<file path="config.mk">
export PLATFORM = ihp-sg13g2
export DESIGN_NAME = action_executor_flat
export DESIGN_NICKNAME = d
export VERILOG_FILES = /design/src/rtl/action_executor_pkg.sv /design/src/rtl/action_executor_if.sv /design/src/rtl/action_executor_alu_byte.sv /design/src/rtl/action_executor.sv /design/src/flat_wrapper.sv
export SDC_FILE = /design/constraint.sdc
export NUM_CORES = 2
export LEC_CHECK = 0
export BUFFER_PORTS_ARGS = -buffer_cell sg13g2_buf_2
export CAP_MARGIN = 20
export CORE_MARGIN = 20
export CORE_UTILIZATION = 23
export DETAILED_ROUTE_END_ITERATION = 7
export HOLD_SLACK_MARGIN = 0.06
export PLACE_DENSITY = 0.44
export SYNTH_ARGS = -nofsm -noshare
export SYNTH_HDL_FRONTEND = slang
export SYNTH_HIERARCHICAL = 1
export SYNTH_SLANG_ARGS = --single-unit
</file>
<file path="constraint.sdc">
create_clock -name clk -period 11.19 [get_ports clk]
set_input_delay 1.6785 -clock clk [delete_from_list [all_inputs] [get_ports clk]]
set_output_delay 1.6785 -clock clk [all_outputs]
set_load 0.1 [all_outputs]
</file>
<file path="src/rtl/action_executor_pkg.sv">
// action_executor_pkg: shared widths, action record layout, opcode and FSM types
package action_executor_pkg;
    localparam int BYTE_BUS     = 8;
    localparam int DATA_BUS     = 8;
    localparam int HDR_MAX_LEN  = 32;
    localparam int MAX_VAL_LEN  = 8;
    localparam int NUM_HEADERS  = 4;

    localparam int ACT_OP_IDX   = 0;
    localparam int ACT_HDR_IDX  = 1;
    localparam int ACT_OFF_IDX  = 2;
    localparam int ACT_LEN_IDX  = 3;
    localparam int ACT_DATA_IDX = 4;

    localparam int MAX_DATA_LEN = MAX_VAL_LEN - ACT_DATA_IDX;
    localparam int LEN_W        = $clog2(MAX_DATA_LEN + 1);
    localparam int VIDX_W       = $clog2(MAX_VAL_LEN);
    localparam int HIDX_W       = $clog2(HDR_MAX_LEN);
    localparam int HID_W        = $clog2(NUM_HEADERS);
    localparam int ADDR_W       = DATA_BUS + 2;

    typedef enum logic [7:0] {
        ACT_NOP  = 8'd0,
        ACT_SET  = 8'd1,
        ACT_ADD  = 8'd2,
        ACT_FWD  = 8'd3,
        ACT_DROP = 8'd4
    } act_op_e;

    typedef enum logic [1:0] {ST_FREE, ST_DECODE, ST_WRITE, ST_DONE} state_e;

    typedef logic [MAX_VAL_LEN-1:0][BYTE_BUS-1:0] val_t;
    typedef logic [HDR_MAX_LEN-1:0][BYTE_BUS-1:0] hdr_t;
    typedef logic [NUM_HEADERS-1:0][DATA_BUS-1:0] offs_t;
endpackage

</file>
<file path="src/rtl/action_executor_if.sv">
// action_executor_if: matcher-side handshake, header bus and verdict outputs (stats with EXECUTOR_STATS_EN)
interface action_executor_if;
    import action_executor_pkg::*;
    logic        start_i;
    logic        is_match_i;
    val_t        flow_val_i;
    hdr_t        pkt_hdr_i;
    offs_t       parsed_hdrs_i;
    hdr_t        pkt_hdr_o;
    logic [7:0]  egress_port_o;
    logic        drop_o;
    logic        err_o;
    logic [7:0]  err_proc_o;
    logic        ready_o;
    logic        mod_start_i;
    logic [7:0]  mod_miss_op_i;
    logic [7:0]  mod_miss_port_i;
`ifdef EXECUTOR_STATS_EN
    logic [31:0] stat_hit_o;
    logic [31:0] stat_miss_o;
    logic [31:0] stat_drop_o;
`endif

    modport master (
        output start_i, is_match_i, flow_val_i, pkt_hdr_i, parsed_hdrs_i,
               mod_start_i, mod_miss_op_i, mod_miss_port_i,
        input  pkt_hdr_o, egress_port_o, drop_o, err_o, err_proc_o, ready_o
`ifdef EXECUTOR_STATS_EN
        , input stat_hit_o, stat_miss_o, stat_drop_o
`endif
    );

    modport slave (
        input  start_i, is_match_i, flow_val_i, pkt_hdr_i, parsed_hdrs_i,
               mod_start_i, mod_miss_op_i, mod_miss_port_i,
        output pkt_hdr_o, egress_port_o, drop_o, err_o, err_proc_o, ready_o
`ifdef EXECUTOR_STATS_EN
        , output stat_hit_o, stat_miss_o, stat_drop_o
`endif
    );
endinterface

</file>
<file path="src/rtl/action_executor_alu_byte.sv">
// action_alu_byte: one byte step of SET (pass data) or ADD (old + data + carry)
module action_alu_byte
    import action_executor_pkg::*;
(
    input  act_op_e    op,
    input  logic [7:0] old_byte,
    input  logic [7:0] data_byte,
    input  logic       carry_in,
    output logic [7:0] new_byte,
    output logic       carry_out
);
    logic [8:0] sum;
    assign sum       = {1'b0, old_byte} + {1'b0, data_byte} + {8'd0, carry_in};
    assign new_byte  = op == ACT_ADD ? sum[7:0] : data_byte;
    assign carry_out = op == ACT_ADD && sum[8];
endmodule

</file>
<file path="src/rtl/action_executor.sv">
// action_executor: executes a matched flow action record on the header buffer; optional counters via EXECUTOR_STATS_EN
module action_executor
    import action_executor_pkg::*;
#(
    parameter int PROC_ID = 0
) (
    input logic clk,
    input logic rst,
    action_executor_if.slave bus
);
    state_e              state;
    hdr_t                buf_r, hdr_out;
    val_t                val_r;
    offs_t               hdrs_r;
    logic                hit_r, carry_r, drop_r, err_r, ready_r;
    act_op_e             op_r;
    logic [ADDR_W-1:0]   base_r;
    logic [LEN_W-1:0]    len_r, cnt_r;
    logic [7:0]          miss_op_r, miss_port_r, egress_r;

    logic [7:0]          raw_op;
    logic                known, clamp, in_rng, carry_out;
    act_op_e             dec_op;
    logic [LEN_W-1:0]    dec_len, idx;
    logic [HID_W-1:0]    hid;
    logic [ADDR_W-1:0]   dec_base, addr;
    logic [VIDX_W-1:0]   dsel;
    logic [7:0]          old_byte, new_byte;

    // Decode of the latched record and address of the byte handled this WRITE cycle
    always_comb begin
        raw_op   = hit_r ? val_r[ACT_OP_IDX] : miss_op_r;
        known    = raw_op <= 8'(ACT_DROP);
        dec_op   = known ? act_op_e'(raw_op) : ACT_NOP;
        clamp    = val_r[ACT_LEN_IDX] > 8'(MAX_DATA_LEN);
        dec_len  = clamp ? LEN_W'(MAX_DATA_LEN) : LEN_W'(val_r[ACT_LEN_IDX]);
        hid      = val_r[ACT_HDR_IDX] < 8'(NUM_HEADERS) ? HID_W'(val_r[ACT_HDR_IDX]) : '0;
        dec_base = ADDR_W'(hdrs_r[hid]) + ADDR_W'(val_r[ACT_OFF_IDX]);
        idx      = op_r == ACT_ADD ? len_r - cnt_r - LEN_W'(1) : cnt_r;
        addr     = base_r + ADDR_W'(idx);
        in_rng   = addr < ADDR_W'(HDR_MAX_LEN);
        old_byte = in_rng ? buf_r[addr[HIDX_W-1:0]] : '0;
        dsel     = VIDX_W'(ACT_DATA_IDX) + VIDX_W'(idx);
    end

    action_alu_byte u_alu (
        .op        (op_r),
        .old_byte  (old_byte),
        .data_byte (val_r[dsel]),
        .carry_in  (carry_r),
        .new_byte  (new_byte),
        .carry_out (carry_out)
    );

    // Control FSM: accept, decode, byte-serial write, publish result
    always_ff @(posedge clk or negedge rst) begin
        if (!rst) begin
            state       <= ST_FREE;
            buf_r       <= '0;
            hdr_out     <= '0;
            val_r       <= '0;
            hdrs_r      <= '0;
            hit_r       <= 1'b0;
            carry_r     <= 1'b0;
            drop_r      <= 1'b0;
            err_r       <= 1'b0;
            ready_r     <= 1'b0;
            op_r        <= ACT_NOP;
            base_r      <= '0;
            len_r       <= '0;
            cnt_r       <= '0;
            miss_op_r   <= 8'(ACT_NOP);
            miss_port_r <= '0;
            egress_r    <= '0;
        end else begin
            ready_r <= 1'b0;
            case (state)
                ST_FREE: begin
                    if (bus.mod_start_i) begin
                        miss_op_r   <= bus.mod_miss_op_i;
                        miss_port_r <= bus.mod_miss_port_i;
                    end else if (bus.start_i) begin
                        val_r  <= bus.flow_val_i;
                        hdrs_r <= bus.parsed_hdrs_i;
                        hit_r  <= bus.is_match_i;
                        buf_r  <= bus.pkt_hdr_i;
                        drop_r <= 1'b0;
                        err_r  <= 1'b0;
                        state  <= ST_DECODE;
                    end
                end
                ST_DECODE: begin
                    op_r    <= dec_op;
                    len_r   <= dec_len;
                    base_r  <= dec_base;
                    cnt_r   <= '0;
                    carry_r <= 1'b0;
                    if (!known || clamp) err_r <= 1'b1;
                    if (dec_op == ACT_FWD) egress_r <= hit_r ? val_r[ACT_DATA_IDX] : miss_port_r;
                    if (dec_op == ACT_DROP) drop_r <= 1'b1;
                    state <= (dec_op == ACT_SET || dec_op == ACT_ADD) && dec_len != '0 ? ST_WRITE : ST_DONE;
                end
                ST_WRITE: begin
                    if (in_rng) buf_r[addr[HIDX_W-1:0]] <= new_byte;
                    else err_r <= 1'b1;
                    carry_r <= carry_out;
                    cnt_r   <= cnt_r + LEN_W'(1);
                    if (cnt_r == len_r - LEN_W'(1)) state <= ST_DONE;
                end
                default: begin
                    hdr_out <= buf_r;
                    ready_r <= 1'b1;
                    state   <= ST_FREE;
                end
            endcase
        end
    end

    assign bus.pkt_hdr_o     = hdr_out;
    assign bus.egress_port_o = egress_r;
    assign bus.drop_o        = drop_r;
    assign bus.err_o         = err_r;
    assign bus.err_proc_o    = err_r ? 8'(PROC_ID) : 8'd0;
    assign bus.ready_o       = ready_r;

`ifdef EXECUTOR_STATS_EN
    logic [31:0] hit_cnt, miss_cnt, drop_cnt;
    logic        accept;
    assign accept = state == ST_FREE && !bus.mod_start_i && bus.start_i;

    // Saturating hit/miss counters on accepted starts and drop counter on completion
    always_ff @(posedge clk or negedge rst) begin
        if (!rst) begin
            hit_cnt  <= '0;
            miss_cnt <= '0;
            drop_cnt <= '0;
        end else begin
            if (accept && bus.is_match_i && hit_cnt != '1) hit_cnt <= hit_cnt + 32'd1;
            if (accept && !bus.is_match_i && miss_cnt != '1) miss_cnt <= miss_cnt + 32'd1;
            if (state == ST_DONE && drop_r && drop_cnt != '1) drop_cnt <= drop_cnt + 32'd1;
        end
    end

    assign bus.stat_hit_o  = hit_cnt;
    assign bus.stat_miss_o = miss_cnt;
    assign bus.stat_drop_o = drop_cnt;
`endif
endmodule

</file>
<file path="src/flat_wrapper.sv">
// flat-port wrapper written by rule: the top's interface ports become plain ports
module action_executor_flat import action_executor_pkg::*;
#(
    parameter int PROC_ID = 0
)
  (clk, rst, bus_start_i, bus_is_match_i, bus_flow_val_i, bus_pkt_hdr_i, bus_parsed_hdrs_i, bus_mod_start_i, bus_mod_miss_op_i, bus_mod_miss_port_i, bus_pkt_hdr_o, bus_egress_port_o, bus_drop_o, bus_err_o, bus_err_proc_o, bus_ready_o);
  action_executor_if bus_i ();
  input logic clk;
  input logic rst;
  input wire logic [$bits(bus_i.start_i)-1:0] bus_start_i;
  input wire logic [$bits(bus_i.is_match_i)-1:0] bus_is_match_i;
  input wire logic [$bits(bus_i.flow_val_i)-1:0] bus_flow_val_i;
  input wire logic [$bits(bus_i.pkt_hdr_i)-1:0] bus_pkt_hdr_i;
  input wire logic [$bits(bus_i.parsed_hdrs_i)-1:0] bus_parsed_hdrs_i;
  input wire logic [$bits(bus_i.mod_start_i)-1:0] bus_mod_start_i;
  input wire logic [$bits(bus_i.mod_miss_op_i)-1:0] bus_mod_miss_op_i;
  input wire logic [$bits(bus_i.mod_miss_port_i)-1:0] bus_mod_miss_port_i;
  output wire logic [$bits(bus_i.pkt_hdr_o)-1:0] bus_pkt_hdr_o;
  output wire logic [$bits(bus_i.egress_port_o)-1:0] bus_egress_port_o;
  output wire logic [$bits(bus_i.drop_o)-1:0] bus_drop_o;
  output wire logic [$bits(bus_i.err_o)-1:0] bus_err_o;
  output wire logic [$bits(bus_i.err_proc_o)-1:0] bus_err_proc_o;
  output wire logic [$bits(bus_i.ready_o)-1:0] bus_ready_o;
  assign bus_i.start_i = bus_start_i;
  assign bus_i.is_match_i = bus_is_match_i;
  assign bus_i.flow_val_i = bus_flow_val_i;
  assign bus_i.pkt_hdr_i = bus_pkt_hdr_i;
  assign bus_i.parsed_hdrs_i = bus_parsed_hdrs_i;
  assign bus_i.mod_start_i = bus_mod_start_i;
  assign bus_i.mod_miss_op_i = bus_mod_miss_op_i;
  assign bus_i.mod_miss_port_i = bus_mod_miss_port_i;
  assign bus_pkt_hdr_o = bus_i.pkt_hdr_o;
  assign bus_egress_port_o = bus_i.egress_port_o;
  assign bus_drop_o = bus_i.drop_o;
  assign bus_err_o = bus_i.err_o;
  assign bus_err_proc_o = bus_i.err_proc_o;
  assign bus_ready_o = bus_i.ready_o;
  action_executor #(.PROC_ID(PROC_ID)) u_core (.clk(clk), .rst(rst), .bus(bus_i));
endmodule
</file>
==> parameters.txt <==
Parameter                              Value

Status
  Status    finished, violations left
  Failing checks    fanout limit

Synthesis
  Gate count after technology mapping    2605
  Number of flip-flops and latches in the synthesized netlist    657
  Proportion of synthesized area in mux cells    0.211
  Synth area leaders    sg13g2_dfrbpq_1 56%, sg13g2_mux2_1 20%, sg13g2_a21o_1 5.8%
  Area of the mapped netlist    57700 um^2
  Area share of the largest cell type after synthesis    0.558
  List of most frequent post-synthesis cells    657 x sg13g2_dfrbpq_1, 638 x sg13g2_mux2_1, 265 x sg13g2_a21o_1, 193 x sg13g2_buf_1
  Largest family of logic cells by synthesized area    multiplexers
  Most frequently used cell type in the post-synthesis netlist    sg13g2_dfrbpq_1
  Commonest register cell after synthesis    sg13g2_dfrbpq_1
  Share of synthesized area occupied by flip-flops and latches    0.558
  Synth Warn #    5
  Synthesized-area fraction occupied by ao, oa, aoi and oai cells    0.117
  Xor and xnor area share after synthesis    0.00905
  Synthesized-area fraction occupied by and/or/nand/nor cells    0.0579
  Number of unique standard cell types used by synthesis    37
  Cell accounting for the most synthesized area    sg13g2_dfrbpq_1
  Post-synthesis area per instance    22.2 um^2

Flow run
  Maximum capacitance violations    0

CTS
  Number of gates resized after cts    0
  Max Buffers Root-to-Sink    3
  Num Clock Sinks    657
  Root buffer cell    sg13g2_buf_16
  Clk Latency, worst-skew pair    0.38 ns
  Number of buffers inserted to repair setup after CTS    0
  Quantity of hold-fixing buffers added after cts    0
  CTS tree    done
  Max H-tree Level    4
  Total clock buffers created by CTS    100
  Worst-path clk slew    0.03 ns

Pwr
  Net switching component of the power    5000 uW
  Net Sw Frac    0.380
  Total internal power    8140 uW
  Maximum vdd drop    0.00234 V
  Logic gate share of total power    0.411
  Total power density per cell area    192 nW/um^2
  Leak    11.7 uW
  Part of the total power dissipated in sequential elements    0.416
  Relative contribution of the clock network to total power    0.172

Routing
  Via count    23361
  DR pass1 iterations    5
  Detailed-route wire length per cell    57.6 um
  Drt via density    6.81
  Detail Route Antenna Nets    0
  Routed WL    198000 um
  Iteration-0 DRC count of the detailed router    1211
  DRC violations left    0

Placement
  Global placer's final weighted congestion    0.604
  Detail Placement HPWL    164000 um
  Post-Place Setup Slack    5.51 ns
  Input/output buffers    639

Min path
  Path class of the lowest-slack min-delay path    flip-flop to flip-flop

Floorplan
  Number of tap cells added at floorplan    0
  Number of cell rows    131
  Initial Utilization    0.233
  DIE WIDTH    541 um
  Core Area    248000 um^2
  Number of ports placed on the die boundary    648
  Die Y    541 um
  Die footprint    293000 um^2

Layout
  Diode count    0
  FILL cells    16441
  Combined area of the multi-input logic cells    22800 um^2
  Share of cells above drive strength 1    0.224
  Area added between synthesis and finish    18.8%
  Reg area    32200 um^2
  Number of nets at the end of the flow    3789

GRT
  Number of antenna violations at the first check in global routing    6
  Number of global-route vias before repair    25520
  First-pass GRT wire length    262000 um
  Total congestion overflow after global routing    0
  Maximum number of pins on one net before global-route repair    17
  Overall routing resource usage    0.0849

Critical path
  Largest fanout on the critical path    8
  Crit end category    flip-flop
  Kind of start point of the critical path    flip-flop
  Worst setup path category    flip-flop to flip-flop
  Cell mode on critical path    sg13g2_buf_1
  Required time worst endpoint    11.44 ns
  Max incr delay on CP    0.55 ns
  Arrival @ worst endpoint    5.85 ns
  Cell at the slowest stage of the critical path    sg13g2_a21oi_1

Timing
  Total of endpoints with negative setup slack in the final report    0
  Unrepaired setup endpoints after global routing    no
  Sum Neg Setup Slack    0 ns
  Clk_skew    0.0192 ns
  Slew Limit Headroom    0.615
  Crit path setup slack, layout    5.59 ns
  Number of max-slew violations in the final report    0
  Post-Route Hold Slack    0.288 ns
  Fin. Hold Viols    0
  Achievable Freq    178 MHz
  Final cycle utilization of the critical path    0.501
  Number of max-fanout violations in the final report    1
  Final worst path period need    5.60 ns
  Worst slew pin tran    0.966 ns
==> worst max-delay path: cells and delay by family (launching register included) <==
kind | cells | cell delay [ns]
buffers and inverters | 7 | 1.57
AO/OA/AOI/OAI | 9 | 1.65
multiplexers | 1 | 0.09
flip-flops | 1 | 0.18
XOR/XNOR | 4 | 0.97
AND/OR/NAND/NOR | 6 | 1.01
==> stage by stage <==
step                       util  area (um^2)  power [uW]  instances
after floorplan               -        57800        9190       2617
after global placement    0.256        63400       11000       3314
after detailed placement  0.256        63400       11000       3314
after CTS                 0.277        68600       13200       3429
after global routing      0.277        68600       13700       3429
final                     0.277        68600       13200       3429
==> cells in the final DEF (no fill, tap or decap), types with 3 or more instances in the layout <==
cell	synthesis	layout
sg13g2_inv_1	25	26
sg13g2_nand3_1	14	14
sg13g2_and3_1	4	4
sg13g2_nor2b_1	23	23
sg13g2_nand2_1	108	108
sg13g2_xor2_1	13	13
sg13g2_buf_2	33	639
sg13g2_buf_1	193	329
sg13g2_or4_1	3	3
sg13g2_and2_1	85	85
sg13g2_nand4_1	14	14
sg13g2_a21o_1	265	265
sg13g2_o21ai_1	108	108
sg13g2_a22oi_1	23	23
sg13g2_a21oi_2	5	5
sg13g2_mux2_1	638	638
sg13g2_nor2_1	50	50
sg13g2_nor3_1	17	17
sg13g2_tielo	1	13
sg13g2_a21oi_1	104	104
sg13g2_or2_1	5	5
sg13g2_nor3_2	5	5
sg13g2_or3_1	4	4
sg13g2_nor4_1	32	32
sg13g2_xnor2_1	23	23
sg13g2_a221oi_1	78	78
sg13g2_buf_16	1	114
sg13g2_nand2b_1	7	7
sg13g2_dfrbpq_1	657	657
sg13g2_mux4_1	16	16
==> flip-flops by register name, summed over array words and instances (netlist names), 8 cells and up <==
register and cells:
u_core/buf_r 256, u_core/bus.pkt_hdr_o 256, u_core/val_r 64, u_core/hdrs_r 32, u_core/base_r 9, u_core/bus.egress_port_o 8
u_core/miss_op_r 8, u_core/miss_port_r 8
==> kinds of logic (layout without fill, tap and decap cells) <==
| family | count (synthesis) | after routing |
|---|---|---|
| buffers and inverters | 296 | 1108 |
| and+or+nand+nor | 378 | 378 |
| xor gates and xnor gates | 36 | 36 |
| AOI/OAI and AO/OA | 583 | 583 |
| other | 1 | 13 |
| muxes | 654 | 654 |
| DFF | 657 | 657 |
==> layout make-up <==
class | instances | share of cell area
Clock inverter | 1 | 0.0000794
Timing Repair Buffer | 968 | 0.119
Inverter | 25 | 0.00198
Multi-Input combinational cell | 1651 | 0.332
Sequential cell | 657 | 0.469
Tie cell | 13 | 0.00138
Clock buffer | 114 | 0.0754
==> power groups by stage <==
stage                     sequential [uW]  clock, uW  combinational (uW)
after global placement               5520          0                5440
after floorplan                      6670          0                2520
after detailed placement             5510          0                5450
after CTS                            5490       2280                5460
after global routing                 5590       2360                5780
final                                5480       2270                5410
==> worst paths after layout <==
kind	cells past startpoint	slack, ns	start	endpoint
setup reg to reg	27	5.59	u_core/op_r[1]	u_core/buf_r[102]
hold / removal	2	0.29	u_core/bus.pkt_hdr_o[255]	u_core/bus.pkt_hdr_o[255]
hold reg to reg	2	0.29	u_core/bus.pkt_hdr_o[255]	u_core/bus.pkt_hdr_o[255]
min in group asynchronous	2	1.80	rst	u_core/bus.pkt_hdr_o[220]
setup / recovery	27	5.59	u_core/op_r[1]	u_core/buf_r[102]
max in group asynchronous	8	7.89	rst	u_core/bus.pkt_hdr_o[105]
==> per-layer routing <==
layer | track usage | vias up | routed length [um]
Metal5 | 0 | - | 71
Metal4 | 0.00210 | 10 | 3290
Metal3 | 0.157 | 355 | 101000
Metal2 | 0.182 | 11456 | 93100
Metal1 | - | 11540 | -
Note: power is estimated with default switching activity, not from simulation.
